File: src/rtl/r_mem_loader_pkg.sv
// Shared definitions for the R memory loader.
//   WORD_W  - serial word width in bits
//   DEPTH   - words per load (R memory depth)
//   ADDR_W  - memory address width, DEPTH == 2**ADDR_W
//   CNT_W   - width of the received-bit counter
//   state_t - loader FSM state encoding
package r_mem_loader_pkg;

    localparam int WORD_W = 16;
    localparam int DEPTH  = 16;
    localparam int ADDR_W = 4;
    localparam int CNT_W  = $clog2(WORD_W);

    typedef enum logic [1:0] {
        IDLE = 2'd0,
        RECV = 2'd1,
        DONE = 2'd2
    } state_t;

endpackage

File: src/rtl/r_mem_loader_serial_shift_in.sv
// Serial-to-parallel shifter with received-bit counter.
// Ports:
//   clk, rst_n - clock, asynchronous active-low reset
//   clear      - zero the bit counter (restart or word completed)
//   load_msb   - take sdata as the first (MSB) bit of a new word, count = 1
//   shift      - append sdata below the bits already held, count + 1
//   sdata      - serial input bit
//   word       - assembled word: held bits with the current sdata as LSB
//   last_bit   - the current sdata is the LSB of the word being received
// Priority when several controls are high: clear, then load_msb, then shift.
module r_mem_loader_serial_shift_in
    import r_mem_loader_pkg::*;
(
    input  logic              clk,
    input  logic              rst_n,
    input  logic              clear,
    input  logic              load_msb,
    input  logic              shift,
    input  logic              sdata,
    output logic [WORD_W-1:0] word,
    output logic              last_bit
);

    // Only WORD_W-1 bits are ever stored: the LSB is used straight from
    // sdata on the cycle it arrives, so the word is ready at that edge.
    logic [WORD_W-2:0] shift_q;
    logic [CNT_W-1:0]  cnt_q;

    always_ff @(posedge clk or negedge rst_n) begin
        if (!rst_n) begin
            shift_q <= '0;
            cnt_q   <= '0;
        end else if (clear) begin
            cnt_q   <= '0;
        end else if (load_msb) begin
            shift_q <= {{(WORD_W-2){1'b0}}, sdata};
            cnt_q   <= CNT_W'(1);
        end else if (shift) begin
            shift_q <= {shift_q[WORD_W-3:0], sdata};
            cnt_q   <= cnt_q + CNT_W'(1);
        end
    end

    assign word     = {shift_q, sdata};
    assign last_bit = (cnt_q == CNT_W'(WORD_W-1));

endmodule

File: src/rtl/r_mem_loader.sv
// Fills the 16-entry R memory from a framed, MSB-first serial stream.
// Ports:
//   Sclk          - system clock, all state changes on posedge
//   Reset_n       - asynchronous active-low reset
//   Start         - synchronous restart: address 0, flags cleared, IDLE
//   Frame         - high on the MSB cycle of each word
//   Sdata         - serial data, one bit per Sclk
//   write_enable  - one-cycle write strobe to the memory
//   Frame_wr      - memory Frame pin, identical to write_enable
//   Write_Address - address of the word being written (held between writes)
//   data_in       - assembled word (held between writes)
//   Load_done     - high from the cycle after the last write until Start/reset
//   Sync_err      - sticky: a Frame arrived while a word was partly received
//   state_dbg     - current FSM state, for observation only
// Write port handshake: write_enable/Frame_wr form a push-only strobe with no
// back-pressure. While the strobe is high, Write_Address and data_in are valid
// and the memory must take them (it latches on the following negedge); each
// strobe lasts exactly one cycle and is never repeated for the same word.
module r_mem_loader
    import r_mem_loader_pkg::*;
(
    input  logic              Sclk,
    input  logic              Reset_n,
    input  logic              Start,
    input  logic              Frame,
    input  logic              Sdata,
    output logic              write_enable,
    output logic              Frame_wr,
    output logic [ADDR_W-1:0] Write_Address,
    output logic [WORD_W-1:0] data_in,
    output logic              Load_done,
    output logic              Sync_err,
    output state_t            state_dbg
);

    state_t            state;
    logic [ADDR_W-1:0] addr_q;
    logic [WORD_W-1:0] word;
    logic              last_bit;
    logic              load_msb;
    logic              shift_en;
    logic              clear;

    // A Frame outside DONE always starts a new word: from IDLE it is a
    // normal word start, in RECV it is a resync that drops the partial word.
    assign load_msb = !Start && Frame && (state != DONE);
    assign shift_en = !Start && !Frame && (state == RECV) && !last_bit;
    assign clear    = Start || (!Frame && (state == RECV) && last_bit);

    r_mem_loader_serial_shift_in u_shift (
        .clk      (Sclk),
        .rst_n    (Reset_n),
        .clear    (clear),
        .load_msb (load_msb),
        .shift    (shift_en),
        .sdata    (Sdata),
        .word     (word),
        .last_bit (last_bit)
    );

    always_ff @(posedge Sclk or negedge Reset_n) begin
        if (!Reset_n) begin
            state         <= IDLE;
            addr_q        <= '0;
            write_enable  <= 1'b0;
            Write_Address <= '0;
            data_in       <= '0;
            Load_done     <= 1'b0;
            Sync_err      <= 1'b0;
        end else begin
            write_enable <= 1'b0;
            if (Start) begin
                state     <= IDLE;
                addr_q    <= '0;
                Load_done <= 1'b0;
                Sync_err  <= 1'b0;
            end else begin
                case (state)
                    IDLE: begin
                        if (Frame) state <= RECV;
                    end
                    RECV: begin
                        if (Frame) begin
                            Sync_err <= 1'b1;
                        end else if (last_bit) begin
                            write_enable  <= 1'b1;
                            data_in       <= word;
                            Write_Address <= addr_q;
                            // The address stops at DEPTH-1; DONE blocks
                            // anything beyond the last entry.
                            if (addr_q == ADDR_W'(DEPTH-1)) begin
                                state  <= DONE;
                            end else begin
                                addr_q <= addr_q + ADDR_W'(1);
                                state  <= IDLE;
                            end
                        end
                    end
                    DONE: begin
                        // Set one cycle after entry, i.e. after the last strobe.
                        Load_done <= 1'b1;
                    end
                    default: state <= IDLE;
                endcase
            end
        end
    end

    assign Frame_wr  = write_enable;
    assign state_dbg = state;

endmodule
File: config.mk
export PLATFORM = ihp-sg13g2
export DESIGN_NAME = r_mem_loader
export DESIGN_NICKNAME = d
export VERILOG_FILES = /design/src/rtl/r_mem_loader_pkg.sv /design/src/rtl/r_mem_loader_serial_shift_in.sv /design/src/rtl/r_mem_loader.sv
export SDC_FILE = /design/constraint.sdc
export NUM_CORES = 1
export LEC_CHECK = 0
export ABC_AREA = 0
export CAP_MARGIN = 25
export CORE_MARGIN = 25
export CORE_UTILIZATION = 35
export DETAILED_ROUTE_END_ITERATION = 10
export DONT_BUFFER_PORTS = 1
export GPL_ROUTABILITY_DRIVEN = 1
export SYNTH_ARGS = -nofsm -noshare
export SYNTH_HDL_FRONTEND = slang
export SYNTH_SLANG_ARGS = --single-unit
export TNS_END_PERCENT = 1
File: constraint.sdc
create_clock -name Sclk -period 1.4 [get_ports Sclk]
set_clock_uncertainty 0.05 [all_clocks]
set_input_delay 0.21 -clock Sclk [delete_from_list [all_inputs] [get_ports Sclk]]
set_output_delay 0.21 -clock Sclk [all_outputs]
set_load 0.05 [all_outputs]
### After elaboration in Yosys (flattened, before gate mapping)

Cells that the tools add are included.

* register bits: 48
* latch bits: 0
* memory bits (writable): 0
* memory bits (read-only): 0
* output and inout bits: 26
* word-level logic and storage cells: 73
* memories: 0

* $add $sub $neg: 2
* $mul: 0
* div/mod/pow operators: 0
* order comparisons: 0
* equality and inequality tests: 11
* shift-type cells: 0
* mux-type cells: 25
* bitwise operators: 3
* reduce and logical (&&, ||, !) cells: 23

Operators by type and width (number)
* two-way mux 4 bit: 8
* two-way mux 15 bit: 2
* AND reduction 4 bit: 3
* two-way mux 2 bit: 5
* nonzero test 2 bit: 5
* two-way mux 1 bit: 9
* inequality test 3 bit (second input constant): 3
* adder 4 x 1 -> 4 bit (second input constant): 2
* equality test 4 bit (second input constant): 2
* inequality test 2 bit (second input constant): 4
* logical AND 1 bit: 7
* one-hot mux 2 bit (3 select lines): 1
* AND reduction 2 bit: 2
* zero test 1 bit: 3
* NOT 1 bit: 3
* nonzero test 3 bit: 1
* equality test 2 x 1 -> 1 bit (second input constant): 1
* equality test 2 bit (second input constant): 1
* zero test 2 bit: 1
* logical OR 1 bit: 1

### Longest topological paths before layout

Gate-level depths: netlist (run 1).

* depth after elaboration: 7
* mapped depth: 7

### Hierarchy

Synthesis (run 1) repeated with hierarchy kept, for this count alone.

* cell total of the unflattened synthesis: 174
* area total of the unflattened synthesis: 3783.0 um^2

By module, submodules not included
* r_mem_loader: instances 1, cells each 90, area an instance 2208.1 um^2
* r_mem_loader_serial_shift_in: instances 1, cells each 84, area an instance 1574.9 um^2

### Worst setup path after synthesis (run 1)

No wires, ideal clock.

* kind: reg2reg
* start point: reg state[0], in the netlist state_dbg[0]
* end point: reg u_shift.shift_q[10]
* library setup time: 128 ps
* arrival time: 1073 ps
* data required time: 1222 ps
* setup slack: 149 ps
* stages on the path, launching flop included: 7
* buffers on the path: 2
* clock period less this slack: 1251 ps
* path through: dfrbpq_1 nor2b_1 and4_2 buf_1 buf_2 nand2_1 o21ai_1

* longest elaborated chain between the ends: 6
* elaborated cells on any way between the ends: 12
* classes of those cells: 2 x eq/ne; 1 x mux; 1 x bitwise; 8 x reduce/logical

Ends and longest elaborated chain
* from (decl): RTL line r_mem_loader.sv:36 `state_t state;`
* from (signal assigned): RTL line r_mem_loader.sv:63 `state <= IDLE;`
* from (signal assigned): RTL line r_mem_loader.sv:73 `state <= IDLE;`
* from (signal assigned): RTL line r_mem_loader.sv:80 `if (Frame) state <= RECV;`
* equality test 2 x 1 -> 1 bit: RTL line r_mem_loader.sv:47, r_mem_loader.sv:48
* logical AND 1 bit (2 in series): RTL line r_mem_loader.sv:48 `assign clear = Start || (!Frame && (state == RECV) && last_bit);`
* logical OR 1 bit: RTL line r_mem_loader.sv:48
* NOT 1 bit (no source line)
* AND reduction 2 bit (no source line)
* to (signal assigned): RTL line r_mem_loader_serial_shift_in.sv:36 `shift_q <= {{(WORD_W-2){1'b0}}, sdata};`
* to (signal assigned): RTL line r_mem_loader_serial_shift_in.sv:39 `shift_q <= {shift_q[WORD_W-3:0], sdata};`
* to (decl): RTL line r_mem_loader_serial_shift_in.sv:26 `logic [WORD_W-2:0] shift_q;`

Several ways; a longest one is shown, not always the timed one.
A chain may end at the register's enable or synchronous reset.

### Worst setup path after layout (run 1)

* start point: reg u_shift.cnt_q[1]
* end point: reg state[1], in the netlist state_dbg[1]

* longest elaborated chain between the ends: 3

Ends and longest elaborated chain
* from (decl): RTL line r_mem_loader_serial_shift_in.sv:27 `logic [CNT_W-1:0] cnt_q;`
* from (signal assigned): RTL line r_mem_loader_serial_shift_in.sv:40 `cnt_q <= cnt_q + CNT_W'(1);`
* equality test 4 bit: RTL line r_mem_loader_serial_shift_in.sv:45 `assign last_bit = (cnt_q == CNT_W'(WORD_W-1));`
* inequality test 3 bit (no source line)
* AND reduction 4 bit (no source line)

Every way passes these cells.

==> results of run 1 <==
==> power groups by stage <==
stage                     Combinational, mW  Sequential [mW]  Clock, mW
after floorplan                      0.0328             1.91          0
after global placement               0.0432             1.90          0
after detailed placement             0.0441             1.91          0
after CTS                            0.0483             1.88      0.528
after global routing                 0.0548             1.88      0.575
final                                0.0496             1.88      0.508
==> cell families (layout without fill, tap and decap cells) <==
kind of cell           after synthesis  after routing  synth area share (%)
DFF                                 48             48                 62.70
AOI/OAI and AO/OA                   31             31                 7.546
buffers and inverters               29             42                 7.209
and+or+nand+nor                     46             46                 11.32
muxes                               23             23                 11.22
==> sequential cells by signal, summed over array words and instances (netlist names) <==
name	cells
u_shift.cnt_q	4
data_in	16
Sync_err	1
addr_q	4
Load_done	1
u_shift.shift_q	15
Frame_wr	1
Write_Address	4
state_dbg	2
==> worst max-delay path by stage <==
stage / startpoint / to / slack, ps / cells past startpoint
final: u_shift.cnt_q[1]$_DFFE_PN0P_ / state_dbg[1]$_DFFE_PN0P_ / 140 / 5
after CTS: u_shift.cnt_q[1]$_DFFE_PN0P_ / Write_Address[1]$_DFFE_PN0P_ / 80 / 5
after global routing: u_shift.cnt_q[1]$_DFFE_PN0P_ / state_dbg[1]$_DFFE_PN0P_ / 60 / 5
after detailed placement: u_shift.cnt_q[1]$_DFFE_PN0P_ / Write_Address[1]$_DFFE_PN0P_ / 90 / 5
after global placement: u_shift.cnt_q[1]$_DFFE_PN0P_ / u_shift.shift_q[10]$_DFFE_PN0P_ / 130 / 6
after floorplan: state_dbg[0]$_DFFE_PN0P_ / u_shift.shift_q[10]$_DFFE_PN0P_ / 150 / 6
==> worst reg2reg max path, delay by kind of cell (launching register included) <==
family / cells / stage delay, ps
and+or+nand+nor: 3 / 620
buffers and inverters: 1 / 140
DFF: 1 / 230
AOI/OAI and AO/OA: 1 / 90
==> Yosys cell counts (all sizes together) <==
cell type  count  share of area, %
nor3           5               1.4
and4           2              0.82
nand3          2              0.48
nor4           1              0.58
o21ai         19               4.6
nor2           6               1.2
nand2         18               3.5
buf            9               4.3
and2           2              0.48
and3           2              0.68
inv           20               2.9
a21oi         11               2.7
nand2b         2              0.48
nand4          2              0.58
nor2b          2              0.48
nand3b         2              0.68
mux2          23                11
a22oi          1              0.29
dfrbpq        48                63
==> area by class of cell <==
type	count	area (um^2)
fillers	630	6240
clock buffers	9	130.6
flip-flops and latches	48	2351
inverters	20	108.9
repair buffers	13	130.6
multi-input cells	100	1134
==> timing repair <==
action,4_1_cts,5_1_grt
hold buffers,1,0
resized for setup,0,2
setup endpoints to repair,0,9
setup buffers,0,0
hold endpoints to repair,11,0
==> metal layers <==
metal / routed length [um] / share of wire, % / up-vias
Metal3: 2490 / 44 / 7
Metal4: 28 / 0.49 / 0
Metal1: - / - / 658
Metal2: 3139 / 55 / 568
Metal5: 0 / 0 / -
==> run summary, run 1 <==
status: finished clean
r2r endpoint: state_dbg[1]$_DFFE_PN0P_
drt initial violations: 67
Routed Antenna Nets: 0
Worst EP arrival: 1320 ps
Design Area, Final: 0.003856 mm^2
Metal3 global-route usage: 5.455%
die height: 153.5 um
GR Layer Usage Metal2: 8.552%
Post-Syn Area: 0.003750 mm^2
Tap Cells: 0
pins over their fanout limit: 0
Final Util: 38.19%
routing usage on Metal4: 0%
DP HPWL: 3.982 mm
Worst setup SP type: flop
post-placement cell count: 179
final setup vio count: 0
Buf+Inv Stages, Crit Path: 1
share of power burned in registers: 77.1%
Post-route DRC: 0
pin count of the biggest net entering global routing: 49
leakage power: 403.4 nW
number of diodes: 0
Die Area: 0.02357 mm^2
wire length of the first global-routing pass: 8.690 mm
Boundary Pins: 31
unrepaired setup endpoints after global routing: no
relative slew slack: 83.42%
CP dominant cell by count: nand4_1
total of max-cap violations: 0
Pwr Total: 2.439 mW
Max clock buf depth: 2
share of post-route cells with drive strength above 1: 10.53%
Clock Power Share: 20.8%
Seq/Total Area, Yosys: 62.70%
buffers added on ports: 0
WL per Instance: 29.78 um
number of buffers created by CTS: 9
final hold viol count: 0
Tcrit/Tclk final: 90.31%
core area: 0.01010 mm^2
Max rail drop VDD: 0.004424 V
Reg clk slew, reported paths: 40 ps
Psw: 314.3 uW
R2R depth: 5
pins over their slew limit: 0
Total GRT Usage: 3.416%
Cell Pwr Density: 632.6 mW/mm^2
Synth cell types: 25
Fmax: 790.9 MHz
DRT Wirelength: 5.659 mm
Fin Setup TNS: 0 ps
WP data required: 1450 ps
Least-Margin Pin Slew: 415.8 ps
FF+latch count, synth: 48
Setup CP Type: flop to flop
Setup crit end kind: flop
Net Sw Frac: 12.89%
DRT Pass-1 Iters: 4
most frequent cells in the layout: 48 x dfrbpq_1, 21 x mux2_1, 20 x inv_1
TritonCTS clock tree: done
H-tree depth: 3
Hold WC Path Type: input pin to async pin
Place WS: 85.90 ps
Skew-Pair Late Insertion Delay: 230 ps
clock root cell: buf_4
GRT Residual Overflow: 0
via density per instance: 6.489
slowest stage cell, crit path: nor4_2
Routability Congestion: 0.4876
antenna violations before repair: 0
Warnings, synthesis: 1
combinational share of power: 2.0%
CP top delay family: simple AND/OR/NAND/NOR gates
P&R area growth vs syn: 2.806%
Placed Area: 0.003696 mm^2
most common cell after layout, fill and taps aside: dfrbpq_1
Vias: 1233
starting density of the core: 37.15%
vias in the first global route: 1310
critical path, cell by cell: nand4_1 > buf_2 > nor4_2 > nand4_1 > a21oi_1
CP Max Fanout: 6
FF-to-FF Start: u_shift.cnt_q[1]$_DFFE_PN0P_
Cells after Synth: 177
Cell Int Power: 2.124 mW
setup ws final: 135.7 ps
Syn Nets: 182
hold slack final: 28.54 ps
Finished Layout Cells: 190
Tmin final: 1264 ps
max incr delay on CP: 260 ps
Die Span X: 153.5 um
busiest layer in global routing: Metal2
final net count: 197
clock sinks: 48
Avg Cell Area, Syn: 21.19 um^2
R2R Setup Slk: 140 ps
std cell rows: 26
No activity file was read; power rests on OpenSTA's default activity.
==> run 2: changes to the inputs <==
--- a/config.mk
+++ b/config.mk
@@ -12,6 +12,7 @@
 export DETAILED_ROUTE_END_ITERATION = 10
 export DONT_BUFFER_PORTS = 1
 export GPL_ROUTABILITY_DRIVEN = 1
+export HOLD_SLACK_MARGIN = 0.1
 export SYNTH_ARGS = -nofsm -noshare
 export SYNTH_HDL_FRONTEND = slang
 export SYNTH_SLANG_ARGS = --single-unit
==> run 2 against run 1 <==
Effect of this change: the flow now finishes with violations (max-fanout violations); via count up 3.4%; combinational power rose by 61%; wire length is 1.5% higher; clock-buffer cell count unchanged; sequential share of layout area fell by 2.0 points; die area is the same; flip-flop and latch count is the same; critical path depth rose by 2; utilization grew 1.3 points; worst hold slack improved by 88 ps; non-clock buffer count grew 9; final cell count increased by 4.7%; critical endpoint is now Write_Address[1]$_DFFE_PN0P_; largest cell class unchanged; highest routed layer unchanged.
==> run summary, run 2 (synthesized netlist as in run 1, its figures left out) <==
Boundary Pins: 31 (unchanged)
final setup vio count: 0 (unchanged)
share of power burned in registers: 76.0% (-1.1 points)
relative slew slack: 83.42% (about the same)
final hold viol count: 0 (unchanged)
buffers added on ports: 0 (unchanged)
CP Max Fanout: 8 (+2)
via density per instance: 6.407 (-1.3%)
CP dominant cell by count: buf_1
WP data required: 1470 ps (+20 ps)
Reg with most FFs: data_in
Least-Margin Pin Slew: 415.8 ps (+0.001669 ps)
drt initial violations: 59 (-12%)
r2r endpoint: u_shift.shift_q[1]$_DFFE_PN0P_
share of post-route cells with drive strength above 1: 11.06% (+0.53 points)
H-tree depth: 3 (unchanged)
Net Sw Frac: 13.66% (+0.77 points)
Hold WC Path Type: input pin to flop
Die Area: 0.02357 mm^2 (unchanged)
Post-route DRC: 0 (unchanged)
pin count of the biggest net entering global routing: 49 (unchanged)
CP Launch Point: Start
Largest register FFs: 16 (unchanged)
Worst EP arrival: 1410 ps (+90 ps)
final net count: 206 (+4.6%)
FF-to-FF Start: u_shift.cnt_q[1]$_DFFE_PN0P_
Setup crit end kind: flop
Worst Hold Launch: Frame
critical path, cell by cell: dlygate4sd3_1 > buf_1 > buf_4 > inv_1 > and2_2 > buf_1 > mux2_1
std cell rows: 26 (unchanged)
max incr delay on CP: 360 ps (+100 ps)
violated checks: max-fanout violations
Finished Layout Cells: 199 (+4.7%)
pins over their fanout limit: 1 (+1)
most frequent cells in the layout: 48 x dfrbpq_1, 21 x mux2_1, 20 x inv_1
Psw: 337.7 uW (+7.5%)
vias in the first global route: 1318 (+0.61%)
Max rail drop VDD: 0.003186 V (-28%)
Die Span X: 153.5 um (unchanged)
Reg clk slew, reported paths: 40 ps (about the same)
Routability Congestion: 0.4876 (unchanged)
Total GRT Usage: 3.449% (+0.034 points)
Vias: 1275 (+3.4%)
clock root cell: buf_4
core area: 0.01010 mm^2 (unchanged)
combinational share of power: 3.2% (+1.2 points)
DRT Wirelength: 5.744 mm (+1.5%)
Clock Power Share: 20.7% (about the same)
Place WS: 85.90 ps (unchanged)
TritonCTS clock tree: done
Fin Setup TNS: 0 ps (unchanged)
most common cell after layout, fill and taps aside: dfrbpq_1
Tcrit/Tclk final: 96.20% (+5.9 points)
antenna violations before repair: 0 (unchanged)
DP HPWL: 3.982 mm (unchanged)
wire length of the first global-routing pass: 8.762 mm (+0.83%)
P&R area growth vs syn: 6.338%
Setup CP Type: input pin to flop
R2R depth: 6 (+1)
Max clock buf depth: 2 (unchanged)
slowest stage cell, crit path: dlygate4sd3_1
DRT Pass-1 Iters: 3 (-1)
Routed Antenna Nets: 0 (unchanged)
Worst setup SP type: input pin
leakage power: 397.6 nW (-1.4%)
status: complete, but fails checks
starting density of the core: 37.15% (unchanged)
setup ws final: 53.17 ps (-82.49 ps)
WL per Instance: 28.86 um (-3.1%)
Cell Pwr Density: 620.2 mW/mm^2 (-2.0%)
post-placement cell count: 179 (unchanged)
total of max-cap violations: 0 (unchanged)
pins over their slew limit: 0 (unchanged)
unrepaired setup endpoints after global routing: yes
number of diodes: 0 (unchanged)
Skew-Pair Late Insertion Delay: 230 ps (about the same)
die height: 153.5 um (unchanged)
Tap Cells: 0 (unchanged)
largest registers: data_in (16), u_shift.shift_q (15)
Fmax: 742.5 MHz (-6.1%)
end of the critical path: Write_Address[1]$_DFFE_PN0P_
Tmin final: 1347 ps (+82.49 ps)
GRT Residual Overflow: 0 (unchanged)
R2R Setup Slk: 110 ps (-30 ps)
clock sinks: 48 (unchanged)
Cell Int Power: 2.135 mW (+0.51%)
number of buffers created by CTS: 9 (unchanged)
-- run 2: changes by cell type in the layout (fill, tap and decap cells not counted), sizes merged --
cell         previous run  this run
buf                    21        28
dlygate4sd3             1         3
-- run 2: worst min path at each step --
stage / to / slack (ps) / depth (start not counted)
4_1_cts: Sync_err$_DFFE_PN0P_ / 30 / 0
2_1_floorplan: state_dbg[0]$_DFFE_PN0P_ / 220 / 1
5_1_grt: addr_q[0]$_DFFE_PN0P_ / 110 / 3
6_report: addr_q[1]$_DFFE_PN0P_ / 120 / 3
3_3_place_gp: u_shift.cnt_q[0]$_DFFE_PN0P_ / 220 / 1
3_5_place_dp: u_shift.cnt_q[1]$_DFFE_PN0P_ / 220 / 1
-- run 2: metal layers --
layer / vias to the layer above / GRT usage (%) / wire, um
Metal5: - / 0 / 0
Metal4: 0 / 0 / 1
Metal3: 2 / 5.425 / 2544
Metal2: 594 / 8.744 / 3198
Metal1: 679 / - / -
-- run 2: stage by stage --
step	util (%)	hold WS [ps]	total power [mW]	cell area, um^2
2_1_floorplan	-	218.7	1.940	3750
3_3_place_gp	36.61	222.7	1.948	3696
3_5_place_dp	36.61	224.5	1.949	3696
4_1_cts	38.39	34.74	2.462	3876
5_1_grt	39.50	108.2	2.543	3988
6_report	39.50	116.9	2.473	3988
-- run 2: power by group through the flow --
stage          Clock [mW]  Combinational (mW)  Sequential (mW)
6_report            0.513              0.0801             1.88
5_1_grt             0.575              0.0883             1.88
4_1_cts             0.528              0.0531             1.88
3_5_place_dp            0              0.0441             1.91
3_3_place_gp            0              0.0432             1.90
2_1_floorplan           0              0.0328             1.91
-- run 2: cell type report --
class	instances	area, um^2
sequential	48	2351
fill	624	6107
clock buffer	9	130.6
timing repair buffer	22	266.7
inverter	20	108.9
multi-input combinational	100	1130
-- run 2: timing repair --
item,CTS,global route
hold buffers,3,1
endpoints found under the hold margin,62,48
setup buffers,0,5
gates resized for setup,0,5
setup endpoints to repair,0,31
-- run 2: worst max-delay path: cells and delay by family --
kind	cells	cell delay (ps)
buffers and inverters	5	840
AND/OR/NAND/NOR	1	190
multiplexers	1	170
==> run 3: changes to the inputs <==
--- a/config.mk
+++ b/config.mk
@@ -5,8 +5,9 @@
 export SDC_FILE = /design/constraint.sdc
 export NUM_CORES = 1
 export LEC_CHECK = 0
-export ABC_AREA = 0
+export ABC_AREA = 1
 export CAP_MARGIN = 25
+export CORE_ASPECT_RATIO = 0.5
 export CORE_MARGIN = 25
 export CORE_UTILIZATION = 35
 export DETAILED_ROUTE_END_ITERATION = 10
==> run 3 against run 2 <==
Effect of this change: the run now ends clean; wire length rose by 6.9%; register-to-register slack improved by 110 ps; worst setup slack improved by 160 ps.
==> run summary, run 3 <==
Tap Cells: 0 (unchanged)
Post-route DRC: 0 (unchanged)
hold buffers post-CTS: 4 (+1)
Cells after Synth: 212 (+20%)
largest registers: data_in (16), u_shift.shift_q (15)
std cell rows: 18 (-31%)
fraction of the mapped netlist area in compound gates: 11.09% (+3.5 points)
Vias: 1472 (+15%)
Final Util: 40.80% (+1.3 points)
hold slack final: 89.66 ps (-27.26 ps)
Largest register FFs: 16 (unchanged)
clock sinks: 48 (unchanged)
Reg clk slew, reported paths: 30 ps (about the same)
synth top area cells: dfrbpq_1 63%, nand2_1 10%, o21ai_1 9.5%
Fmax: 844.4 MHz (+14%)
most frequent cells in the layout: 52 x nand2_1, 48 x dfrbpq_1, 39 x o21ai_1
top-area cell type share of the netlist area: 63.34% (+0.64 points)
Worst EP arrival: 1170 ps (-240 ps)
simple-gate area share of the yosys netlist: 18.08% (+6.8 points)
via density per instance: 6.400 (-0.11%)
DRT Wirelength: 6.138 mm (+6.9%)
Setup Buffers After CTS: 0 (unchanged)
drt initial violations: 84 (+42%)
DP HPWL: 4.473 mm (+12%)
Placed Area: 0.003747 mm^2 (+1.4%)
final net count: 237 (+15%)
Tcrit/Tclk final: 84.59% (-12 points)
GRT Residual Overflow: 0 (unchanged)
Syn Nets: 217 (+19%)
WL per Instance: 26.69 um (-7.5%)
Hold WC Path Type: input pin to async pin
Design Area, Final: 0.004024 mm^2 (+0.91%)
setup ws final: 215.7 ps (+162.5 ps)
final hold viol count: 0 (unchanged)
Synth cell types: 21 (-16%)
clock root cell: buf_8
relative slew slack: 83.07% (-0.35 points)
Die Area: 0.02403 mm^2 (+2.0%)
status: finished clean
final setup vio count: 0 (unchanged)
buffers added on ports: 0 (unchanged)
Die Span X: 195.6 um (+27%)
P&R area growth vs syn: 8.407%
Worst setup SP type: flop
Setup CP Type: flop to flop
die height: 122.8 um (-20%)
antenna violations before repair: 0 (unchanged)
most common cell after layout, fill and taps aside: nand2_1
Least-Margin Pin Slew: 424.5 ps (+8.653 ps)
total of max-cap violations: 0 (unchanged)
H-tree depth: 3 (unchanged)
CP dominant cell by count: nand2_2
Max rail drop VDD: 0.005203 V (+63%)
Total GRT Usage: 3.655% (+0.21 points)
most frequent cell after synthesis: nand2_1
critical path, cell by cell: nand2_2 > nor3_2 > nor2_1 > nand2_2 > nand2_2 > buf_2 > o21ai_1
pins over their fanout limit: 0 (-1)
core area: 0.009863 mm^2 (-2.3%)
Post-Syn Area: 0.003712 mm^2 (-1.0%)
Tmin final: 1184 ps (-162.5 ps)
Place WS: 227.2 ps (+141.3 ps)
share of post-route cells with drive strength above 1: 8.696% (-2.4 points)
TritonCTS clock tree: done
Max clock buf depth: 2 (unchanged)
number of buffers created by CTS: 9 (unchanged)
Setup crit end kind: flop
XOR/XNOR Fraction of Synth Area: 0% (unchanged)
wire length of the first global-routing pass: 9.993 mm (+14%)
# resized after CTS: 0 (unchanged)
Avg Cell Area, Syn: 17.51 um^2 (-17%)
commonest cells in the netlist: 52 x nand2_1, 48 x dfrbpq_1, 39 x o21ai_1, 26 x inv_1, 7 x nor2_1
Cell Pwr Density: 690.6 mW/mm^2 (+11%)
WP data required: 1390 ps (-80 ps)
Routed Antenna Nets: 0 (unchanged)
mux contribution to synthesized area: 1.466% (-9.8 points)
Boundary Pins: 31 (unchanged)
unrepaired setup endpoints after global routing: no
number of diodes: 0 (unchanged)
slowest stage cell, crit path: dfrbpq_1
Fin Setup TNS: 0 ps (unchanged)
Seq/Total Area, Yosys: 63.34% (+0.64 points)
dominant synthesized flop cell: dfrbpq_1
max incr delay on CP: 210 ps (-150 ps)
DRT Pass-1 Iters: 4 (+1)
pins over their slew limit: 0 (unchanged)
FF+latch count, synth: 48 (unchanged)
largest family of logic cells by synthesized area: simple AND/OR/NAND/NOR gates
Reg with most FFs: data_in
leading area contributor after synthesis: dfrbpq_1
Skew-Pair Late Insertion Delay: 170 ps (-60 ps)
vias in the first global route: 1488 (+13%)
starting density of the core: 37.64% (+0.49 points)
Routability Congestion: 0.4671 (-4.2%)
pin count of the biggest net entering global routing: 46 (-6.1%)
leakage power: 382.7 nW (-3.8%)
CP Max Fanout: 8 (unchanged)
Warnings, synthesis: 1 (unchanged)
run 3: cell types whose count changed in the layout (fill, tap and decap cells not counted), sizes merged, moves of 3 or more:
cell / previous run / this run
a21oi: 11 / 5
o21ai: 19 / 39
mux2: 23 / 3
nand3: 2 / 5
buf: 28 / 21
nand2: 18 / 55
inv: 20 / 27
run 3: per-stage QoR:
stage | power (mW) | cells
after floorplan | 1.979 | 212
after global placement | 1.997 | 217
after detailed placement | 2.000 | 217
after CTS | 2.794 | 230
after global routing | 2.853 | 230
final | 2.779 | 230
run 3: where the power goes:
group	total, mW	internal (mW)	switching [mW]
Combinational	0.0888	0.0308	0.0579
Sequential	1.90	1.89	0.0148
Clock	0.786	0.472	0.314
run 3: metal layers:
metal	wire length (um)	vias up	GRT usage [%]	share of wire, %
Metal5	6	-	0	0.098
Metal3	2688	16	5.739	44
Metal2	3367	691	9.263	55
Metal1	-	763	-	-
Metal4	76	2	0	1.2
run 3: logic make-up (layout without fill, tap and decap cells):
logic type	after synthesis	in the layout
simple gates	82	82
flops	48	48
compound gates	45	45
buf+inv	34	52
mux	3	3
run 3: final timing paths:
check	slack, ps	depth (start not counted)	start	endpoint
worst min register to register	240	2	u_shift.shift_q[2]$_DFFE_PN0P_	u_shift.shift_q[3]$_DFFE_PN0P_
worst max register to register	220	7	u_shift.cnt_q[1]$_DFFE_PN0P_	u_shift.shift_q[6]$_DFFE_PN0P_
worst max-delay path	220	7	u_shift.cnt_q[1]$_DFFE_PN0P_	u_shift.shift_q[6]$_DFFE_PN0P_
min in group Sclk	120	2	Start	state_dbg[0]$_DFFE_PN0P_
worst min-delay path	90	0	Reset_n	addr_q[1]$_DFFE_PN0P_
max in group asynchronous	770	1	Reset_n	addr_q[0]$_DFFE_PN0P_
run 3: critical path, delay by kind of cell (launching register included):
kind            cells  cell delay [ps]
compound gates      1              100
buf+inv             1              150
flops               1              210
simple gates        5              540
run 3: final cells by class:
class | count | area (um^2)
fill | 609 | 5839
clock buffer | 9 | 212.3
sequential | 48 | 2351
multi-input combinational | 130 | 1138
inverter | 27 | 148.8
timing repair buffer | 16 | 174.2
